This run uses the ASAP7 PDK with modified .lib files. The gates' delay, capacitance and power values were changed, so the results differ from those of the original ASAP7. The other PDK files (.lef, .gds, wire RC) are unchanged.

[config.mk]
export PLATFORM = asap7
export DESIGN_NAME = pipelined_barrel_shift
export DESIGN_NICKNAME = d
export VERILOG_FILES = /design/src/rtl/barrel_pkg.sv /design/src/rtl/barrel_stage.sv /design/src/rtl/pipelined_barrel_shift.sv
export SDC_FILE = /design/constraint.sdc
export NUM_CORES = 1
export LEC_CHECK = 0
export BC_NLDM_LIB_FILES = /design/modified/asap7sc7p5t_AO_RVT_FF_nldm_211120.lib /design/modified/asap7sc7p5t_INVBUF_RVT_FF_nldm_220122.lib /design/modified/asap7sc7p5t_OA_RVT_FF_nldm_211120.lib /design/modified/asap7sc7p5t_SIMPLE_RVT_FF_nldm_211120.lib /design/modified/asap7sc7p5t_SEQ_RVT_FF_nldm_220123.lib
export BUFFER_PORTS_ARGS = -buffer_cell BUFx2_ASAP7_75t_R
export CAP_MARGIN = 10
export CELL_PAD_IN_SITES_DETAIL_PLACEMENT = 1
export CELL_PAD_IN_SITES_GLOBAL_PLACEMENT = 1
export CORE_MARGIN = 1
export CORE_UTILIZATION = 50
export CORNER = BC
export CTS_CLUSTER_DIAMETER = 20
export CTS_CLUSTER_SIZE = 10
export DETAILED_ROUTE_END_ITERATION = 10
export HOLD_SLACK_MARGIN = 2.0
export PLACE_DENSITY_LB_ADDON = 0.1
export SLEW_MARGIN = 20
export SYNTH_ARGS = -nofsm -noshare
export SYNTH_HDL_FRONTEND = slang
export SYNTH_SLANG_ARGS = --single-unit
[constraint.sdc]
# times in ps, capacitances in fF
create_clock -name clk -period 510 [get_ports clk]
set_input_delay 153 -clock clk [delete_from_list [all_inputs] [get_ports clk]]
set_output_delay 153 -clock clk [all_outputs]
set_load 10 [all_outputs]
[src/rtl/barrel_pkg.sv]
// Shared shift-mode encodings for the pipelined barrel shifter.
// No logic; types only.
// Imported by the stage and top modules.
package barrel_pkg;

  typedef enum logic [1:0] {
    SHIFT_LSR = 2'b00,  // logical right, zero fill
    SHIFT_ASR = 2'b01,  // arithmetic right, sign fill
    SHIFT_LSL = 2'b10,  // logical left, zero fill
    SHIFT_ROR = 2'b11   // rotate right
  } shift_mode_e;

endpackage

[src/rtl/barrel_stage.sv]
// One combinational shift-by-DIST step with sticky accumulation.
// Latency: 0 cycles (pure combinational).
// Backpressure: none; the enclosing pipeline register decides when to capture.
module barrel_stage
  import barrel_pkg::*;
#(
  parameter int WIDTH = 24,
  parameter int DIST  = 1
) (
  input  logic             en,
  input  shift_mode_e      mode,
  input  logic [WIDTH-1:0] src_data,
  input  logic             src_sticky,
  output logic [WIDTH-1:0] res_data,
  output logic             res_sticky
);

  // Rotation distance folded into the word so large stage distances still wrap.
  localparam int ROT = DIST % WIDTH;

  // Bits that fall off the LSB end of a right shift by DIST.
  function automatic logic [WIDTH-1:0] low_mask();
    logic [WIDTH-1:0] m;
    m = '0;
    for (int i = 0; i < WIDTH; i++) begin
      if (i < DIST) m[i] = 1'b1;
    end
    return m;
  endfunction

  localparam logic [WIDTH-1:0] LOST_MASK = low_mask();

  // Apply the shift when this stage's shamt bit is set; otherwise pass through.
  // For arithmetic right, any sign-fill bit that reaches the discard window
  // implies the original sign bit was discarded too, so OR-ing the whole
  // window still yields the sticky of original bits only.
  always_comb begin
    res_data   = src_data;
    res_sticky = src_sticky;
    if (en) begin
      unique case (mode)
        SHIFT_LSR: begin
          res_data   = src_data >> DIST;
          res_sticky = src_sticky | (|(src_data & LOST_MASK));
        end
        SHIFT_ASR: begin
          res_data   = $signed(src_data) >>> DIST;
          res_sticky = src_sticky | (|(src_data & LOST_MASK));
        end
        SHIFT_LSL: begin
          res_data = src_data << DIST;
        end
        SHIFT_ROR: begin
          res_data = (src_data >> ROT) | (src_data << (WIDTH - ROT));
        end
      endcase
    end
  end

endmodule

[src/rtl/pipelined_barrel_shift.sv]
// Pipelined barrel shifter (LSR/ASR/LSL/ROR) with FP-alignment sticky output.
// Latency: SHAMT_W cycles from input transfer to out_valid; one beat per cycle.
// Backpressure: valid/ready; a stage loads when empty or when its successor loads.
module pipelined_barrel_shift
  import barrel_pkg::*;
#(
  parameter int WIDTH   = 24,
  parameter int SHAMT_W = $clog2(WIDTH)
) (
  input  logic               clk,
  input  logic               rst,
  input  logic               in_valid,
  output logic               in_ready,
  input  logic [WIDTH-1:0]   in_data,
  input  logic [SHAMT_W-1:0] in_shamt,
  input  logic [1:0]         in_mode,
  output logic               out_valid,
  input  logic               out_ready,
  output logic [WIDTH-1:0]   out_data,
  output logic               out_sticky
);

  // shamt holds only the bits still to be applied; each stage consumes bit 0.
  typedef struct packed {
    logic               vld;
    shift_mode_e        mode;
    logic [SHAMT_W-1:0] shamt;
    logic               sticky;
    logic [WIDTH-1:0]   data;
  } stage_t;

  stage_t           stg_q       [SHAMT_W];
  stage_t           stg_src     [SHAMT_W];
  logic [WIDTH-1:0] step_data   [SHAMT_W];
  logic             step_sticky [SHAMT_W];
  logic [SHAMT_W:0] ld;

  // Source of each stage: the input port for stage 0, the previous register otherwise.
  always_comb begin
    stg_src[0] = '{vld: in_valid, mode: shift_mode_e'(in_mode), shamt: in_shamt,
                   sticky: 1'b0, data: in_data};
    for (int k = 1; k < SHAMT_W; k++) begin
      stg_src[k] = stg_q[k-1];
    end
  end

  // Load chain: a stage advances when empty or when the stage after it advances.
  always_comb begin
    ld[SHAMT_W] = out_ready;
    for (int k = SHAMT_W - 1; k >= 0; k--) begin
      ld[k] = !stg_q[k].vld || ld[k+1];
    end
  end

  for (genvar k = 0; k < SHAMT_W; k++) begin : g_step
    barrel_stage #(
      .WIDTH (WIDTH),
      .DIST  (2 ** k)
    ) u_stage (
      .en         (stg_src[k].shamt[0]),
      .mode       (stg_src[k].mode),
      .src_data   (stg_src[k].data),
      .src_sticky (stg_src[k].sticky),
      .res_data   (step_data[k]),
      .res_sticky (step_sticky[k])
    );
  end

  // Stage registers; reset empties the whole pipe and zeroes the output word.
  always_ff @(posedge clk or posedge rst) begin
    if (rst) begin
      for (int k = 0; k < SHAMT_W; k++) begin
        stg_q[k] <= '0;
      end
    end else begin
      for (int k = 0; k < SHAMT_W; k++) begin
        if (ld[k]) begin
          stg_q[k] <= '{vld: stg_src[k].vld, mode: stg_src[k].mode,
                        shamt: stg_src[k].shamt >> 1, sticky: step_sticky[k],
                        data: step_data[k]};
        end
      end
    end
  end

  assign in_ready   = ld[0];
  assign out_valid  = stg_q[SHAMT_W-1].vld;
  assign out_data   = stg_q[SHAMT_W-1].data;
  assign out_sticky = stg_q[SHAMT_W-1].sticky;

endmodule

[asap7_excerpts/config.mk]
# Excerpt of asap7/config.mk
# The design's config.mk overrides what is set with ?=.
export DONT_USE_CELLS          = *x1p*_ASAP7* *xp*_ASAP7*
export DONT_USE_CELLS          += SDF* ICG*
export IO_PLACER_H             ?= M4
export IO_PLACER_V             ?= M5
export PLACE_DENSITY ?= 0.60
export MIN_ROUTING_LAYER       ?= M2
export MIN_CLK_ROUTING_LAYER   ?= M4
export MAX_ROUTING_LAYER       ?= M7
[asap7_excerpts/tech.lef]
# Excerpt of asap7/lef/asap7_tech_1x_201209.lef
LAYER M2
  TYPE ROUTING ;
  DIRECTION HORIZONTAL ;
  WIDTH 0.018 ;
  PITCH 0.045 0.036 ;
END M2
LAYER M3
  TYPE ROUTING ;
  DIRECTION VERTICAL ;
  PITCH 0.036 ;
  WIDTH 0.018 ;
END M3
LAYER M4
  TYPE ROUTING ;
  DIRECTION HORIZONTAL ;
  PITCH 0.048 ;
  WIDTH 0.024 ;
END M4
LAYER M5
  TYPE ROUTING ;
  DIRECTION VERTICAL ;
  PITCH 0.048 ;
  WIDTH 0.024 ;
END M5
LAYER M6
  TYPE ROUTING ;
  DIRECTION HORIZONTAL ;
  PITCH 0.064 ;
  WIDTH 0.032 ;
END M6
LAYER M7
  TYPE ROUTING ;
  DIRECTION VERTICAL ;
  PITCH 0.064 ;
  WIDTH 0.032 ;
  TYPE ROUTING ;
  DIRECTION VERTICAL ;
END M7
# Excerpt of asap7/lef/asap7sc7p5t_28_R_1x_220121a.lef
SITE asap7sc7p5t
  CLASS CORE ;
  SIZE 0.054 BY 0.270 ;
END asap7sc7p5t
[asap7_excerpts/setRC.tcl]
# Excerpt of asap7/setRC.tcl
# Resistance in kohm and capacitance in fF, per um of wire. Final timing uses extracted values instead.
set_layer_rc -layer M2 -resistance 4.62311E-02 -capacitance 1.84542E-01
set_layer_rc -layer M3 -resistance 3.63251E-02 -capacitance 1.53955E-01
set_layer_rc -layer M4 -resistance 2.03083E-02 -capacitance 1.89434E-01
set_layer_rc -layer M5 -resistance 1.93005E-02 -capacitance 1.71593E-01
set_layer_rc -layer M6 -resistance 1.18619E-02 -capacitance 1.76146E-01
set_layer_rc -layer M7 -resistance 1.25311E-02 -capacitance 1.47030E-01
set_wire_rc -signal -resistance 3.23151E-02 -capacitance 1.73323E-01
set_wire_rc -clock -resistance 5.13971E-02 -capacitance 1.44549E-01
[asap7_excerpts/modified/cells.lib]
/* modified .lib: these are not the original PDK's values */
/* Excerpt of the modified library that the flow read. It holds, for a selection of cell families,
   the type with the most total area after synthesis (run 1). It also covers part of the worst setup
   path after synthesis (run 1). Delay tables are given for some arcs of that path, cut to the rows
   and columns near its slews and loads. Further tables are examples, with their first few index
   points only. All files have the units and conditions of the first. Other cells, attributes and
   tables are omitted. */
/* /design/modified/asap7sc7p5t_AO_RVT_FF_nldm_211120.lib (modified) */
library (asap7sc7p5t_AO_RVT_FF_nldm_211120) {
  delay_model : table_lookup;
  capacitive_load_unit (1,ff);
  leakage_power_unit : "1pW";
  time_unit : "1ps";
  voltage_unit : "1V";
  input_threshold_pct_fall : 50;
  input_threshold_pct_rise : 50;
  nom_voltage : 0.77;
  output_threshold_pct_fall : 50;
  output_threshold_pct_rise : 50;
  slew_lower_threshold_pct_fall : 10;
  slew_lower_threshold_pct_rise : 10;
  slew_upper_threshold_pct_fall : 90;
  slew_upper_threshold_pct_rise : 90;
  lu_table_template (delay_template_7x7_x1) {
    variable_1 : input_net_transition;
    variable_2 : total_output_net_capacitance;
  }
  power_lut_template (power_template_7x7_x1) {
    variable_1 : input_transition_time;
    variable_2 : total_output_net_capacitance;
  }
  cell (AO21x1_ASAP7_75t_R) {
    area : 0.08748;
    leakage_power () {
      value : 87.7562;
    }
    pin (Y) {
      direction : output;
      function : "(A1 * A2) + (B)";
      max_capacitance : 46.08;
      timing () {
        related_pin : "A1";
        timing_sense : positive_unate;
        timing_type : combinational;
        cell_rise (delay_template_7x7_x1) {
          index_1 ("5, 10");
          index_2 ("0.72, 1.44, 2.88");
          values ( \
            "12.1824, 14.4298, 18.4553", \
            "13.0499, 15.3009, 19.321" \
          );
        }
      }
      internal_power () {
        related_pin : "B";
        when : "(!A1 * !A2)";
        rise_power (power_template_7x7_x1) {
          index_1 ("5, 10, 20");
          index_2 ("0.72, 1.44, 2.88");
          values ( \
            "0.0971591, 0.10173, 0.105694", \
            "0.092494, 0.0962551, 0.100358", \
            "0.0897624, 0.0931718, 0.0975047" \
          );
        }
      }
    }
    pin (A1) {
      direction : input;
      capacitance : 0.582808;
      rise_capacitance : 0.582808;
      fall_capacitance : 0.574901;
    }
    pin (A2) {
      direction : input;
      capacitance : 0.596123;
      rise_capacitance : 0.596123;
      fall_capacitance : 0.595961;
    }
    pin (B) {
      direction : input;
      capacitance : 0.596395;
      rise_capacitance : 0.589209;
      fall_capacitance : 0.596395;
    }
  }
}
/* /design/modified/asap7sc7p5t_INVBUF_RVT_FF_nldm_220122.lib (modified) */
library (asap7sc7p5t_INVBUF_RVT_FF_nldm_211120) {
  lu_table_template (delay_template_7x7_x1) {
    variable_1 : input_net_transition;
    variable_2 : total_output_net_capacitance;
  }
  cell (BUFx2_ASAP7_75t_R) {
    area : 0.0729;
    leakage_power () {
      value : 63.4944;
    }
    pin (Y) {
      direction : output;
      function : "A";
      max_capacitance : 92.16;
    }
    pin (A) {
      direction : input;
      capacitance : 0.525108;
      rise_capacitance : 0.525108;
      fall_capacitance : 0.524802;
    }
  }
  cell (BUFx6f_ASAP7_75t_R) {
    area : 0.1458;
    pin (Y) {
      direction : output;
      function : "A";
      max_capacitance : 184.32;
      timing () {
        related_pin : "A";
        timing_sense : positive_unate;
        timing_type : combinational;
        cell_fall (delay_template_7x7_x1) {
          index_1 ("10, 20, 40");
          index_2 ("2.88, 5.76, 11.52, 23.04");
          values ( \
            "19.2457, 21.5771, 25.5528, 32.5398", \
            "23.6745, 26.042, 29.9448, 36.9279", \
            "30.0308, 32.5296, 36.6134, 43.7472" \
          );
        }
      }
    }
    pin (A) {
      direction : input;
      capacitance : 1.21318;
      rise_capacitance : 1.21318;
      fall_capacitance : 1.20995;
    }
  }
  cell (INVx1_ASAP7_75t_R) {
    area : 0.04374;
    leakage_power () {
      value : 27.0714;
    }
    pin (Y) {
      direction : output;
      function : "!A";
      max_capacitance : 46.08;
    }
    pin (A) {
      direction : input;
      capacitance : 0.540136;
      rise_capacitance : 0.540106;
      fall_capacitance : 0.540136;
    }
  }
  cell (INVx2_ASAP7_75t_R) {
    area : 0.05832;
    pin (Y) {
      direction : output;
      function : "!A";
      max_capacitance : 92.16;
      timing () {
        related_pin : "A";
        timing_sense : negative_unate;
        timing_type : combinational;
        cell_fall (delay_template_7x7_x1) {
          index_1 ("20, 40");
          index_2 ("5.76, 11.52");
          values ( \
            "17.9718, 26.6831", \
            "23.338, 34.2703" \
          );
        }
      }
    }
    pin (A) {
      direction : input;
      capacitance : 1.04316;
      rise_capacitance : 1.0424;
      fall_capacitance : 1.04316;
    }
  }
}
/* /design/modified/asap7sc7p5t_OA_RVT_FF_nldm_211120.lib (modified) */
library (asap7sc7p5t_OA_RVT_FF_nldm_211120) {
  lu_table_template (delay_template_7x7_x1) {
    variable_1 : input_net_transition;
    variable_2 : total_output_net_capacitance;
  }
  power_lut_template (power_template_7x7_x1) {
    variable_1 : input_transition_time;
    variable_2 : total_output_net_capacitance;
  }
  cell (OA21x2_ASAP7_75t_R) {
    area : 0.10206;
    leakage_power () {
      value : 126.681;
    }
    pin (Y) {
      direction : output;
      function : "(A1 * B) + (A2 * B)";
      max_capacitance : 92.16;
      timing () {
        related_pin : "A1";
        timing_sense : positive_unate;
        timing_type : combinational;
        cell_rise (delay_template_7x7_x1) {
          index_1 ("5, 10, 20");
          index_2 ("1.44, 2.88, 5.76");
          values ( \
            "26.5106, 30.7999, 38.1473", \
            "28.9877, 33.2781, 40.6197", \
            "33.7371, 37.9833, 45.3099" \
          );
        }
      }
      internal_power () {
        related_pin : "B";
        when : "(!A1 * A2)";
        rise_power (power_template_7x7_x1) {
          index_1 ("5, 10, 20");
          index_2 ("1.44, 2.88");
          values ( \
            "0.143715, 0.150366", \
            "0.13981, 0.146019", \
            "0.136662, 0.141105" \
          );
        }
      }
    }
    pin (A1) {
      direction : input;
      capacitance : 0.476135;
      rise_capacitance : 0.469792;
      fall_capacitance : 0.476135;
    }
    pin (A2) {
      direction : input;
      capacitance : 0.499337;
      rise_capacitance : 0.499337;
      fall_capacitance : 0.499284;
    }
    pin (B) {
      direction : input;
      capacitance : 0.489967;
      rise_capacitance : 0.489967;
      fall_capacitance : 0.484524;
    }
  }
}
/* /design/modified/asap7sc7p5t_SIMPLE_RVT_FF_nldm_211120.lib (modified) */
library (asap7sc7p5t_SIMPLE_RVT_FF_nldm_250407) {
  lu_table_template (delay_template_7x7) {
    variable_1 : input_net_transition;
    variable_2 : total_output_net_capacitance;
  }
  cell (AND2x2_ASAP7_75t_R) {
    area : 0.08748;
    cell_leakage_power : 53.9198;
    leakage_power () {
      value : 53.9198;
    }
    pin (Y) {
      direction : output;
      function : "(A * B)";
      max_capacitance : 92.16;
      timing () {
        related_pin : "A";
        timing_sense : positive_unate;
        timing_type : combinational;
        cell_rise (delay_template_7x7) {
          index_1 ("5, 10, 20");
          index_2 ("1.44, 2.88");
          values ( \
            "18.4713, 21.6342", \
            "19.7043, 22.8641", \
            "21.9046, 25.0812" \
          );
        }
      }
    }
    pin (A) {
      direction : input;
      capacitance : 0.542906;
      rise_capacitance : 0.542906;
      fall_capacitance : 0.532067;
    }
    pin (B) {
      direction : input;
      capacitance : 0.553931;
      rise_capacitance : 0.553093;
      fall_capacitance : 0.553931;
    }
  }
  cell (NAND2x1_ASAP7_75t_R) {
    area : 0.08748;
    cell_leakage_power : 93.4692;
    leakage_power () {
      value : 93.4692;
    }
    pin (Y) {
      direction : output;
      function : "(!A) + (!B)";
      max_capacitance : 46.08;
      timing () {
        related_pin : "A";
        timing_sense : negative_unate;
        timing_type : combinational;
        cell_rise (delay_template_7x7) {
          index_1 ("5, 10, 20");
          index_2 ("0.72, 1.44, 2.88");
          values ( \
            "13.3385, 16.7824, 23.4768", \
            "16.1576, 19.6221, 26.3621", \
            "21.1462, 25.2683, 32.2741" \
          );
        }
      }
    }
    pin (A) {
      direction : input;
      capacitance : 1.07898;
      rise_capacitance : 1.07898;
      fall_capacitance : 1.04531;
    }
    pin (B) {
      direction : input;
      capacitance : 1.08055;
      rise_capacitance : 1.07894;
      fall_capacitance : 1.08055;
    }
  }
  cell (NOR2x1_ASAP7_75t_R) {
    area : 0.08748;
    cell_leakage_power : 37.157;
    leakage_power () {
      value : 37.157;
    }
    pin (Y) {
      direction : output;
      function : "(!A * !B)";
      max_capacitance : 46.08;
    }
    pin (A) {
      direction : input;
      capacitance : 0.81708;
      rise_capacitance : 0.789563;
      fall_capacitance : 0.81708;
    }
    pin (B) {
      direction : input;
      capacitance : 0.828143;
      rise_capacitance : 0.828143;
      fall_capacitance : 0.826673;
    }
  }
  cell (NOR2x2_ASAP7_75t_R) {
    area : 0.1458;
    pin (Y) {
      direction : output;
      function : "(!A * !B)";
      max_capacitance : 92.16;
      timing () {
        related_pin : "B";
        timing_sense : negative_unate;
        timing_type : combinational;
        cell_rise (delay_template_7x7) {
          index_1 ("10, 20");
          index_2 ("1.44, 2.88, 5.76");
          values ( \
            "11.5197, 14.7524, 20.6423", \
            "14.2566, 18.5387, 25.4716" \
          );
        }
      }
    }
    pin (A) {
      direction : input;
      capacitance : 1.58123;
      rise_capacitance : 1.52909;
      fall_capacitance : 1.58123;
    }
    pin (B) {
      direction : input;
      capacitance : 1.66993;
      rise_capacitance : 1.66993;
      fall_capacitance : 1.66677;
    }
  }
  cell (OR3x1_ASAP7_75t_R) {
    area : 0.08748;
    cell_leakage_power : 74.2628;
    leakage_power () {
      value : 74.2628;
    }
    pin (Y) {
      direction : output;
      function : "(A) + (B) + (C)";
      max_capacitance : 46.08;
    }
    pin (A) {
      direction : input;
      capacitance : 0.575252;
      rise_capacitance : 0.575252;
      fall_capacitance : 0.574171;
    }
    pin (B) {
      direction : input;
      capacitance : 0.539605;
      rise_capacitance : 0.529285;
      fall_capacitance : 0.539605;
    }
    pin (C) {
      direction : input;
      capacitance : 0.568716;
      rise_capacitance : 0.557183;
      fall_capacitance : 0.568716;
    }
  }
  cell (OR5x1_ASAP7_75t_R) {
    area : 0.11664;
    pin (Y) {
      direction : output;
      function : "(A) + (B) + (C) + (D) + (E)";
      max_capacitance : 46.08;
      timing () {
        related_pin : "E";
        timing_sense : positive_unate;
        timing_type : combinational;
        cell_fall (delay_template_7x7) {
          index_1 ("5, 10");
          index_2 ("0.72, 1.44, 2.88");
          values ( \
            "34.6591, 38.1517, 43.8185", \
            "35.5783, 39.0622, 44.741" \
          );
        }
      }
    }
    pin (A) {
      direction : input;
      capacitance : 0.499259;
      rise_capacitance : 0.499259;
      fall_capacitance : 0.497584;
    }
    pin (B) {
      direction : input;
      capacitance : 0.459781;
      rise_capacitance : 0.449754;
      fall_capacitance : 0.459781;
    }
    pin (C) {
      direction : input;
      capacitance : 0.458017;
      rise_capacitance : 0.447504;
      fall_capacitance : 0.458017;
    }
    pin (D) {
      direction : input;
      capacitance : 0.458374;
      rise_capacitance : 0.447044;
      fall_capacitance : 0.458374;
    }
    pin (E) {
      direction : input;
      capacitance : 0.494251;
      rise_capacitance : 0.4822;
      fall_capacitance : 0.494251;
    }
  }
  cell (TIEHIx1_ASAP7_75t_R) {
    area : 0.04374;
    cell_leakage_power : 0.544853;
    leakage_power () {
      value : 0.544853;
    }
    pin (H) {
      direction : output;
      function : "1";
    }
  }
}
/* /design/modified/asap7sc7p5t_SEQ_RVT_FF_nldm_220123.lib (modified) */
library (asap7sc7p5t_SEQ_RVT_FF_nldm_220123) {
  lu_table_template (delay_template_7x7) {
    variable_1 : input_net_transition;
    variable_2 : total_output_net_capacitance;
  }
  power_lut_template (passive_power_template_7x1) {
    variable_1 : input_transition_time;
  }
  cell (DFFASRHQNx1_ASAP7_75t_R) {
    area : 0.37908;
    leakage_power () {
      value : 135.376;
    }
    pin (QN) {
      direction : output;
      function : "IQN";
      max_capacitance : 46.08;
      timing () {
        related_pin : "CLK";
        timing_sense : non_unate;
        timing_type : rising_edge;
        cell_rise (delay_template_7x7) {
          index_1 ("5, 10, 20");
          index_2 ("0.72, 1.44, 2.88");
          values ( \
            "47.6576, 52.2138, 59.734", \
            "49.6121, 54.1813, 61.7051", \
            "53.1052, 57.6749, 65.198" \
          );
        }
      }
    }
    pin (CLK) {
      direction : input;
      capacitance : 0.412585;
      rise_capacitance : 0.412585;
      fall_capacitance : 0.412426;
      internal_power () {
        when : "(!D * !RESETN * !SETN * !QN)";
        rise_power (passive_power_template_7x1) {
          index_1 ("5, 10, 20");
          values ( \
            "0.183975, 0.181313, 0.178735" \
          );
        }
      }
    }
    pin (D) {
      direction : input;
      capacitance : 0.511212;
      rise_capacitance : 0.511212;
      fall_capacitance : 0.508819;
    }
    pin (RESETN) {
      direction : input;
      capacitance : 0.658385;
      rise_capacitance : 0.658385;
      fall_capacitance : 0.656248;
    }
    pin (SETN) {
      direction : input;
      capacitance : 0.954857;
      rise_capacitance : 0.95293;
      fall_capacitance : 0.954857;
    }
    ff (IQN,IQNN) {
      clear : "!SETN";
      clocked_on : "CLK";
      next_state : "!D";
      preset : "!RESETN";
    }
  }
}
The following results are with the modified .lib, not the original.
# After elaboration in Yosys (flattened, before gate mapping)
# Cells that the tools add are included.
[op_classes]
n_eq_ne = 15
n_mux = 20
bitwise_logic = 9
n_reduce_logical = 24
[ops]
columns = ["operator", "count"]
rows = [
  ["$pmux 24 s4", 5],
  ["$mux 24", 5],
  ["$or 16x24->24", 1],
  ["$or 20x24->24", 1],
  ["$or 22x24->24", 1],
  ["$or 23x24->24", 1],
  ["$or 8x24->24", 1],
  ["$eq 2x2->1 const B", 10],
  ["$reduce_or 16->1", 1],
  ["$reduce_or 2->1", 6],
  ["$eq 2x1->1 const B", 5],
  ["$logic_not 2->1", 5],
  ["$mux 1", 10],
  ["$reduce_or 8->1", 1],
  ["$logic_not 1->1", 5],
  ["$logic_or 1x1->1", 5],
  ["$or 1x1->1", 4],
  ["$reduce_or 4->1", 1],
]
[word_totals]
regBits = 148
input_bits = 35
out_inout_bits = 27
elab_cells = 91

# Longest topological paths before layout
# Gate-level depths: netlist (run 1).
[depth]
ltp_word = 6
depth_mapped = 7

# Hierarchy
# Synthesis (run 1) repeated with hierarchy kept, for this count alone.
[hier_totals]
cells_unflattened = 1086
area_unflattened_um2 = 140.114
[by_module_without_submodules]
columns = ["mod", "n_inst", "cells_per_inst", "area_each_um2", "seq_area_each_um2"]
rows = [
  ["pipelined_barrel_shift", 1, 654, 95.353, 56.104],
  ["barrel_stage at g_step[0].u_stage", 1, 89, 9.871, 0.000],
  ["barrel_stage at g_step[3].u_stage", 1, 99, 9.521, 0.000],
  ["barrel_stage at g_step[2].u_stage", 1, 81, 8.850, 0.000],
  ["barrel_stage at g_step[1].u_stage", 1, 81, 8.806, 0.000],
  ["barrel_stage at g_step[4].u_stage", 1, 82, 7.713, 0.000],
]

# Worst setup path before layout (run 1)
# Ideal clock, no wire load.
[synth_timing]
path_type = "input port to output port"
startpoint = "input out_ready"
endpoint = "output in_ready"
arrival_ps = 282.7
t_required_ps = 357.0
path_slack_ps = 74.3
path_stages = 5
path_buffers = 2
cell_sequence = "OR5x1 > BUFx6f > NOR2x2 > INVx2 > BUFx6f"
[synth_via]
elab_chain_cells = 5
[synth_lines]
columns = ["element", "line_no", "rtl"]
rows = [
  ["from (decl)", "pipelined_barrel_shift.sv:18", "input logic out_ready,"],
  ["$logic_or 1x1->1 (5 in a row)", "pipelined_barrel_shift.sv:51", "ld[k] = !stg_q[k].vld || ld[k+1];"],
  ["to (decl)", "pipelined_barrel_shift.sv:13", "output logic in_ready,"],
]
# Every way passes these cells.

# Worst setup path in the final report (run 1)
# Ends and elaborated chain as after synthesis.

# The excerpt's cells in the synthesized netlist (run 1)
[synth_cell_usage]
columns = ["cell", "count", "total_area_um2"]
rows = [
  ["DFFASRHQNx1", 148, 56.104],
  ["AO21x1", 166, 14.522],
  ["OA21x2", 91, 9.287],
  ["BUFx2", 89, 6.488],
  ["OR3x1", 62, 5.424],
  ["INVx1", 89, 3.893],
  ["NOR2x1", 37, 3.237],
  ["NAND2x1", 24, 2.100],
  ["BUFx6f", 7, 1.021],
  ["AND2x2", 8, 0.700],
  ["NOR2x2", 2, 0.292],
  ["INVx2", 2, 0.117],
  ["OR5x1", 1, 0.117],
  ["TIEHIx1", 1, 0.044],
  ["types not in the excerpt (17)", 215, 28.023],
  ["total", 942, 131.366],
]

# Worst setup path after synthesis (run 1), arc by arc
# Ideal clock, no wire load.
[synth_launch]
path_type = "input port to output port"
input_arrival_ps = 153.0
[synth_path_arcs]
columns = ["cell", "pins", "edges", "in_slew_ps", "fanout", "load_cap_fF", "cell_delay_ps", "t_out_ps"]
rows = [
  ["OR5x1", "E to Y", "fall to fall", 0.0, 1, 1.21, 36.1, 189.1],
  ["BUFx6f", "A to Y", "fall to fall", 16.1, 7, 4.64, 23.4, 212.5],
  ["NOR2x2", "B to Y", "fall to rise", 10.9, 3, 2.78, 14.9, 227.4],
  ["INVx2", "A to Y", "rise to fall", 24.8, 7, 6.38, 20.3, 247.6],
  ["BUFx6f", "A to Y", "fall to fall", 26.1, 10, 16.66, 35.1, 282.7],
]
[synth_path_end]
arrival_ps = 282.7
t_required_ps = 357.0
path_slack_ps = 74.3

The following results are with the modified .lib, not the original.
==> impl_metrics.env, run 1 <==
export IMPL_outcome="completed"
export IMPL_cpMostUsedCell="BUFx2"
export IMPL_min_period_over_period_pct=86.5
export IMPL_gp_congestion=0.572
export IMPL_place_ws_ps=69.6
export IMPL_root_buffer="BUFx4"
export IMPL_die_w_um=18.2
export IMPL_htreeDepth=4
export IMPL_syn_inst=942
export IMPL_grt_overflow=0
export IMPL_wl_per_cell_um=2.37
export IMPL_hold_path_class="register to register"
export IMPL_cts_clk_slew_worst_paths_ps=17
export IMPL_cp_slowest_cell="OR5x1"
export IMPL_cts_sinks=148
export IMPL_drv_slew=0
export IMPL_drc=0
export IMPL_slowest_delay_ps=46
export IMPL_antenna_diode_count=0
export IMPL_drtAntennaViolNets=0
export IMPL_syn_area_um2=131
export IMPL_cts_setup_buffers=0
export IMPL_ys_warnings_count=1
export IMPL_fin_crit_ps=441
export IMPL_layout_setup_ws_ps=69.0
export IMPL_cts_buffers=17
export IMPL_max_cap_violations=0
export IMPL_place_area_um2=139
export IMPL_finalSetupViolCount=0
export IMPL_vias_per_cell=7.69
export IMPL_port_buffers=61
export IMPL_cts_buffer_depth=2
export IMPL_crit_chain="BUFx2 > OR5x1 > NOR2x2 > INVx2 > BUFx2"
export IMPL_cp_max_fo=5
export IMPL_grt_pass1_vias=8784
export IMPL_path_depth=5
export IMPL_ys_flop_type="DFFASRHQNx1"
export IMPL_max_freq_ghz=2.27
export IMPL_cts_resized=0
export IMPL_num_rows=59
export IMPL_io_pins=62
export IMPL_power_leakage_nw=56.7
export IMPL_finClkSkew_ps=7.79
export IMPL_hpwl_um=2120
export IMPL_first_iter_violations=256
export IMPL_grtUsageTotal_pct=10.7
export IMPL_initial_utilization_pct=51.1
export IMPL_syn_area_per_cell_um2=0.139
export IMPL_grt_pass1_wl_um=4580
export IMPL_powerDensity_mw_per_mm2=11000
export IMPL_final_hold_viol_count=0
export IMPL_tns_ps=0
export IMPL_final_area_um2=145
export IMPL_dieArea_um2=332
export IMPL_slew_headroom_pct=35.5
export IMPL_ir_drop_mv=7.32
export IMPL_core_um2=257
export IMPL_wirelength_um=2880
export IMPL_crit_required_ps=357
export IMPL_hold_buffers=0
export IMPL_r2r_cells=4
export IMPL_final_layout_size_suffix_gt1_share_pct=25.8
export IMPL_holdPathStages=1
export IMPL_vias=9340
export IMPL_wl_m2_um=1040
export IMPL_ys_seq_elements=148
export IMPL_fillers=1826
export IMPL_rsz0062_at_grt="no"
export IMPL_cts_tree="done"
export IMPL_async_flop_share_pct=100
export IMPL_path_class="input pin to output port"
export IMPL_worstPathArrival_ps=288
export IMPL_wl_m3_um=1620
export IMPL_critPathBufInv=3
export IMPL_drt_pass1_iter_count=4
export IMPL_worst_slew_pin_slew_ps=207
export IMPL_yosysSeqAreaShare_pct=42.7
export IMPL_nets=1118
export IMPL_wl_m4_um=177
export IMPL_cp_end_kind="output port"
export IMPL_grt_max_degree=65
export IMPL_worst_setup_path_start_kind="input pin"
export IMPL_critPathTopFamily="buffers and inverters"
export IMPL_die_y_um=18.2
export IMPL_synth_distinct_cells=31
export IMPL_clock_latency_ps=93
export IMPL_area_growth_pct=10.1
[layer usage]
metal / GRT usage (%) / part of all wire (%)
M2: 23.0 / 36
M3: 24.6 / 56
M4: 2.25 / 6.1
M5: 1.85 / 1.4
M6: 0 / 0
M7: 0 / 0
[cell type report]
type	instances	area (um^2)	share of cell area (%)
Multi-Input combinational cell	594	62.7	43.3
Sequential cell	148	56.1	38.8
Tie cell	148	6.47	4.47
Timing Repair Buffer	83	6.43	4.44
Inverter	91	4.04	2.79
Tap cell	118	3.44	2.38
Clock buffer	17	3.37	2.33
Clock inverter	15	2.13	1.47
[state kept, by name (all words and copies together), names as in the netlist]
name,flops
out_sticky,1
stg_q,122
out_data,24
out_valid,1
[path summary, 6_finish.rpt]
kind,from,to,slack (ps)
max,out_ready,in_ready,69
min,stg_q[123],stg_q[90],46
max reg2reg,out_valid,stg_q[63],173
min reg2reg,stg_q[123],stg_q[90],46
max in group asynchronous,rst,out_data[18],284
min in group asynchronous,rst,stg_q[48],81
[placed cells by master, fill, tap and decap left out, types with 3 or more instances in the layout]
cell type / netlist / final
AOI21x1: 3 / 3
TIEHIx1: 1 / 148
NAND2x1: 24 / 24
AO21x1: 166 / 166
OR3x1: 62 / 62
OAI22x1: 51 / 51
AO221x1: 25 / 25
NOR2x1: 37 / 36
OA21x2: 91 / 91
BUFx10: 0 / 16
BUFx3: 11 / 21
OR2x2: 12 / 12
AND2x2: 8 / 8
INVx3: 0 / 4
NOR2x2: 2 / 3
BUFx2: 89 / 61
INVx4: 0 / 5
AO21x2: 3 / 3
AND5x1: 3 / 3
AND4x1: 6 / 6
OA211x2: 45 / 45
AOI22x1: 47 / 47
INVx1: 89 / 88
DFFASRHQNx1: 148 / 148
[through the flow]
stage | hold slack, ps | power [mW] | util, % | std cells
4_1_cts | 46.8 | 1.60 | 56.2 | 1214
5_1_grt | 47.9 | 1.66 | 56.2 | 1214
3_5_place_dp | 49.0 | 1.28 | 54.1 | 1182
3_3_place_gp | 46.7 | 1.27 | 54.1 | 1182
2_1_floorplan | 45.0 | 1.17 | - | 1089
6_report | 45.9 | 1.59 | 56.2 | 1214
[synth_stat cells, types with 2 or more instances]
master	count	area share, %
AND3x1	2	0.13
AOI22x1	47	5.2
OAI22x1	51	5.7
OA21x2	91	7.1
OR4x1	2	0.16
AND4x1	6	0.47
DFFASRHQNx1	148	43
OA211x2	45	4.0
OR3x1	62	4.1
BUFx2	89	4.9
INVx2	2	0.089
NAND2x1	24	1.6
BUFx3	11	0.73
NOR2x2	2	0.22
AO21x2	3	0.23
AO221x1	25	2.8
AND5x1	3	0.27
AOI21x1	3	0.27
AND2x2	8	0.53
INVx1	89	3.0
NOR2x1	37	2.5
AO21x1	166	11
OR2x2	12	0.80
BUFx6f	7	0.78
[kinds of logic (layout without fill, tap and decap cells)]
group                  after synthesis  in the layout  share of synthesized area (%)
AOI/OAI and AO/OA                  435            435                           36.8
buffers and inverters              199            206                           9.59
DFF                                148            148                           42.7
other                                1            148                         0.0333
and+or+nand+nor                    159            159                           10.9
[report_power, final]
part	switching (mW)	internal [mW]	total [mW]
Combinational	0.455	0.289	0.744
Sequential	0.187	0.343	0.530
Clock	0.173	0.147	0.320
Total	0.815	0.779	1.59
No activity file was read; power rests on OpenSTA's default activity.
==> run 2: changes to the inputs <==
--- a/config.mk
+++ b/config.mk
@@ -11,7 +11,7 @@
 export CELL_PAD_IN_SITES_DETAIL_PLACEMENT = 1
 export CELL_PAD_IN_SITES_GLOBAL_PLACEMENT = 1
 export CORE_MARGIN = 1
-export CORE_UTILIZATION = 50
+export CORE_UTILIZATION = 25
 export CORNER = BC
 export CTS_CLUSTER_DIAMETER = 20
 export CTS_CLUSTER_SIZE = 10
The following results are with the modified .lib, not the original.
==> run 2 against run 1 <==
Against the previous run:
- sequential share of layout area decreased by 0.98 points
- register-to-register slack improved by 3 ps
- first-iteration DRC count decreased by 9.8%
- power increased by 9.1%
- design area increased by 2.6%
- sequential cell count unchanged
- global-route usage decreased by 3.6 points
- core utilization decreased by 28 points
- critical endpoint unchanged
==> impl_metrics.env, run 2 (same netlist as run 1, synthesis figures left out) <==
export IMPL_initial_utilization_pct=25.3
export IMPL_nets=1122
export IMPL_final_common_cell="AO21x1"
export IMPL_wl_per_cell_um=2.82
export IMPL_outcome="completed"
export IMPL_cts_clk_slew_worst_paths_ps=15
export IMPL_cts_sinks=148
export IMPL_power_leakage_nw=58.8
export IMPL_antenna_diode_count=0
export IMPL_max_cap_violations=0
export IMPL_path_depth=5
export IMPL_drv_slew=0
export IMPL_regArea_um2=56.1
export IMPL_io_pins=62
export IMPL_worstPathArrival_ps=288
export IMPL_m2_usage_pct=16.0
export IMPL_multiInputGateArea_um2=62.7
export IMPL_cp_end_kind="output port"
export IMPL_crit_chain="BUFx2 > OR5x1 > NOR2x2 > INVx2 > BUFx2"
export IMPL_layout_setup_ws_ps=69.4
export IMPL_r2r_end="stg_q[40]"
export IMPL_hold_buffers=0
export IMPL_critPathTopFamily="buffers and inverters"
export IMPL_worst_slew_pin_slew_ps=196
export IMPL_ir_drop_mv=2.30
export IMPL_cts_tree="done"
export IMPL_fin_crit_ps=441
export IMPL_slew_headroom_pct=38.7
export IMPL_layout_common_cells="AO21x1, DFFASRHQNx1, TIEHIx1, OA21x2, INVx1"
export IMPL_setup_worst_path_end="in_ready"
export IMPL_drt_pass1_iter_count=4
export IMPL_first_iter_violations=231
export IMPL_grtUsageTotal_pct=7.13
export IMPL_die_w_um=24.9
export IMPL_cts_buffer_depth=2
export IMPL_finClkSkew_ps=14.2
export IMPL_die_y_um=24.9
export IMPL_cpMostUsedCell="BUFx2"
export IMPL_port_buffers=61
export IMPL_critPathBufInv=3
export IMPL_final_hold_viol_count=0
export IMPL_place_ws_ps=63.6
export IMPL_cp_slowest_cell="OR5x1"
export IMPL_largest_reg_flops=122
export IMPL_area_growth_pct=13.0
export IMPL_gp_congestion=0.529
export IMPL_slowest_delay_ps=47
export IMPL_grt_pass1_vias=8777
export IMPL_path_class="input pin to output port"
export IMPL_crit_start="out_ready"
export IMPL_cts_resized=0
export IMPL_max_freq_ghz=2.27
export IMPL_num_rows=84
export IMPL_rsz0062_at_grt="no"
export IMPL_vias_per_cell=7.35
export IMPL_wl_m3_um=1840
export IMPL_wirelength_um=3580
export IMPL_top_register="stg_q"
export IMPL_powerDensity_mw_per_mm2=11700
export IMPL_core_um2=519
export IMPL_use_m4_pct=1.96
export IMPL_reg2reg_slack_ps=177
export IMPL_drc=0
export IMPL_grt_max_degree=60
export IMPL_vias=9315
export IMPL_finalSetupViolCount=0
export IMPL_final_layout_size_suffix_gt1_share_pct=26.1
export IMPL_r2r_cells=4
export IMPL_r2r_start="stg_q[97]"
export IMPL_wl_m2_um=1550
export IMPL_crit_required_ps=357
export IMPL_min_period_over_period_pct=86.4
export IMPL_wl_m4_um=135
export IMPL_hpwl_um=2540
export IMPL_hold_path_class="register to register"
export IMPL_htreeDepth=4
export IMPL_clock_latency_ps=94
export IMPL_cp_max_fo=5
export IMPL_drtAntennaViolNets=0
export IMPL_worst_setup_path_start_kind="input pin"
export IMPL_grt_pass1_wl_um=5360
export IMPL_grt_busiest_layer="M2"
export IMPL_root_buffer="BUFx8"
export IMPL_cts_buffers=17
export IMPL_grt_overflow=0
export IMPL_tns_ps=0
export IMPL_fillers=2773
export IMPL_cts_setup_buffers=0
export IMPL_dieArea_um2=621
export IMPL_gr_usage_m3_pct=14.9
## run 2: changes by cell type in the layout (fill, tap and decap cells not counted), sizes merged
cell	change
CKINVDC	-3
BUF	+11
INV	-4
## run 2: through the flow
stage	util (%)	total power [mW]	hold slack (ps)	std cells	area [um^2]
after floorplan	-	1.17	45.0	1089	138
after global placement	27.2	1.30	47.1	1236	141
after detailed placement	27.2	1.30	47.4	1236	141
after CTS	28.6	1.76	47.8	1268	148
after global routing	28.6	1.83	49.3	1268	148
final	28.6	1.74	46.4	1268	148
## run 2: worst reg2reg max path: stages, from the launching register on
cell and delay [ps]:
DFFASRHQNx1 83, INVx1 73, NAND2x1 96, AO221x1 38
OA21x2 29
## run 2: layer usage
| layer | vias to the layer above | share of wire, % |
|---|---|---|
| M1 | 3504 | - |
| M2 | 5548 | 43 |
| M3 | 222 | 51 |
| M4 | 41 | 3.8 |
| M5 | 0 | 1.7 |
| M6 | 0 | 0 |
| M7 | - | 0 |
## run 2: layout make-up
type                    instances  area share, %
clock buffers                  24           4.42
multi-input cells             594           42.2
repair buffers                 87           4.65
flip-flops and latches        148           37.8
tie cells                     148           4.36
clock inverters                 8          0.511
inverters                      91           2.72
well taps                     168           3.30
## run 2: worst min-delay path by stage
stage | startpoint | cells after the start | to | slack, ps
after floorplan | stg_q[90] | 1 | stg_q[90] | 45
after global placement | stg_q[90] | 1 | stg_q[90] | 47
after detailed placement | stg_q[90] | 1 | stg_q[90] | 47
after CTS | stg_q[90] | 1 | stg_q[90] | 48
after global routing | stg_q[123] | 1 | stg_q[90] | 49
final | stg_q[123] | 1 | stg_q[90] | 46
## run 2: where the power goes
group	switching (mW)	total [mW]	leakage (nW)	internal [mW]
combinational	0.462	0.752	41.1	0.290
sequential	0.189	0.533	12.5	0.344
clock	0.188	0.454	5.25	0.266
total	0.840	1.74	58.8	0.900
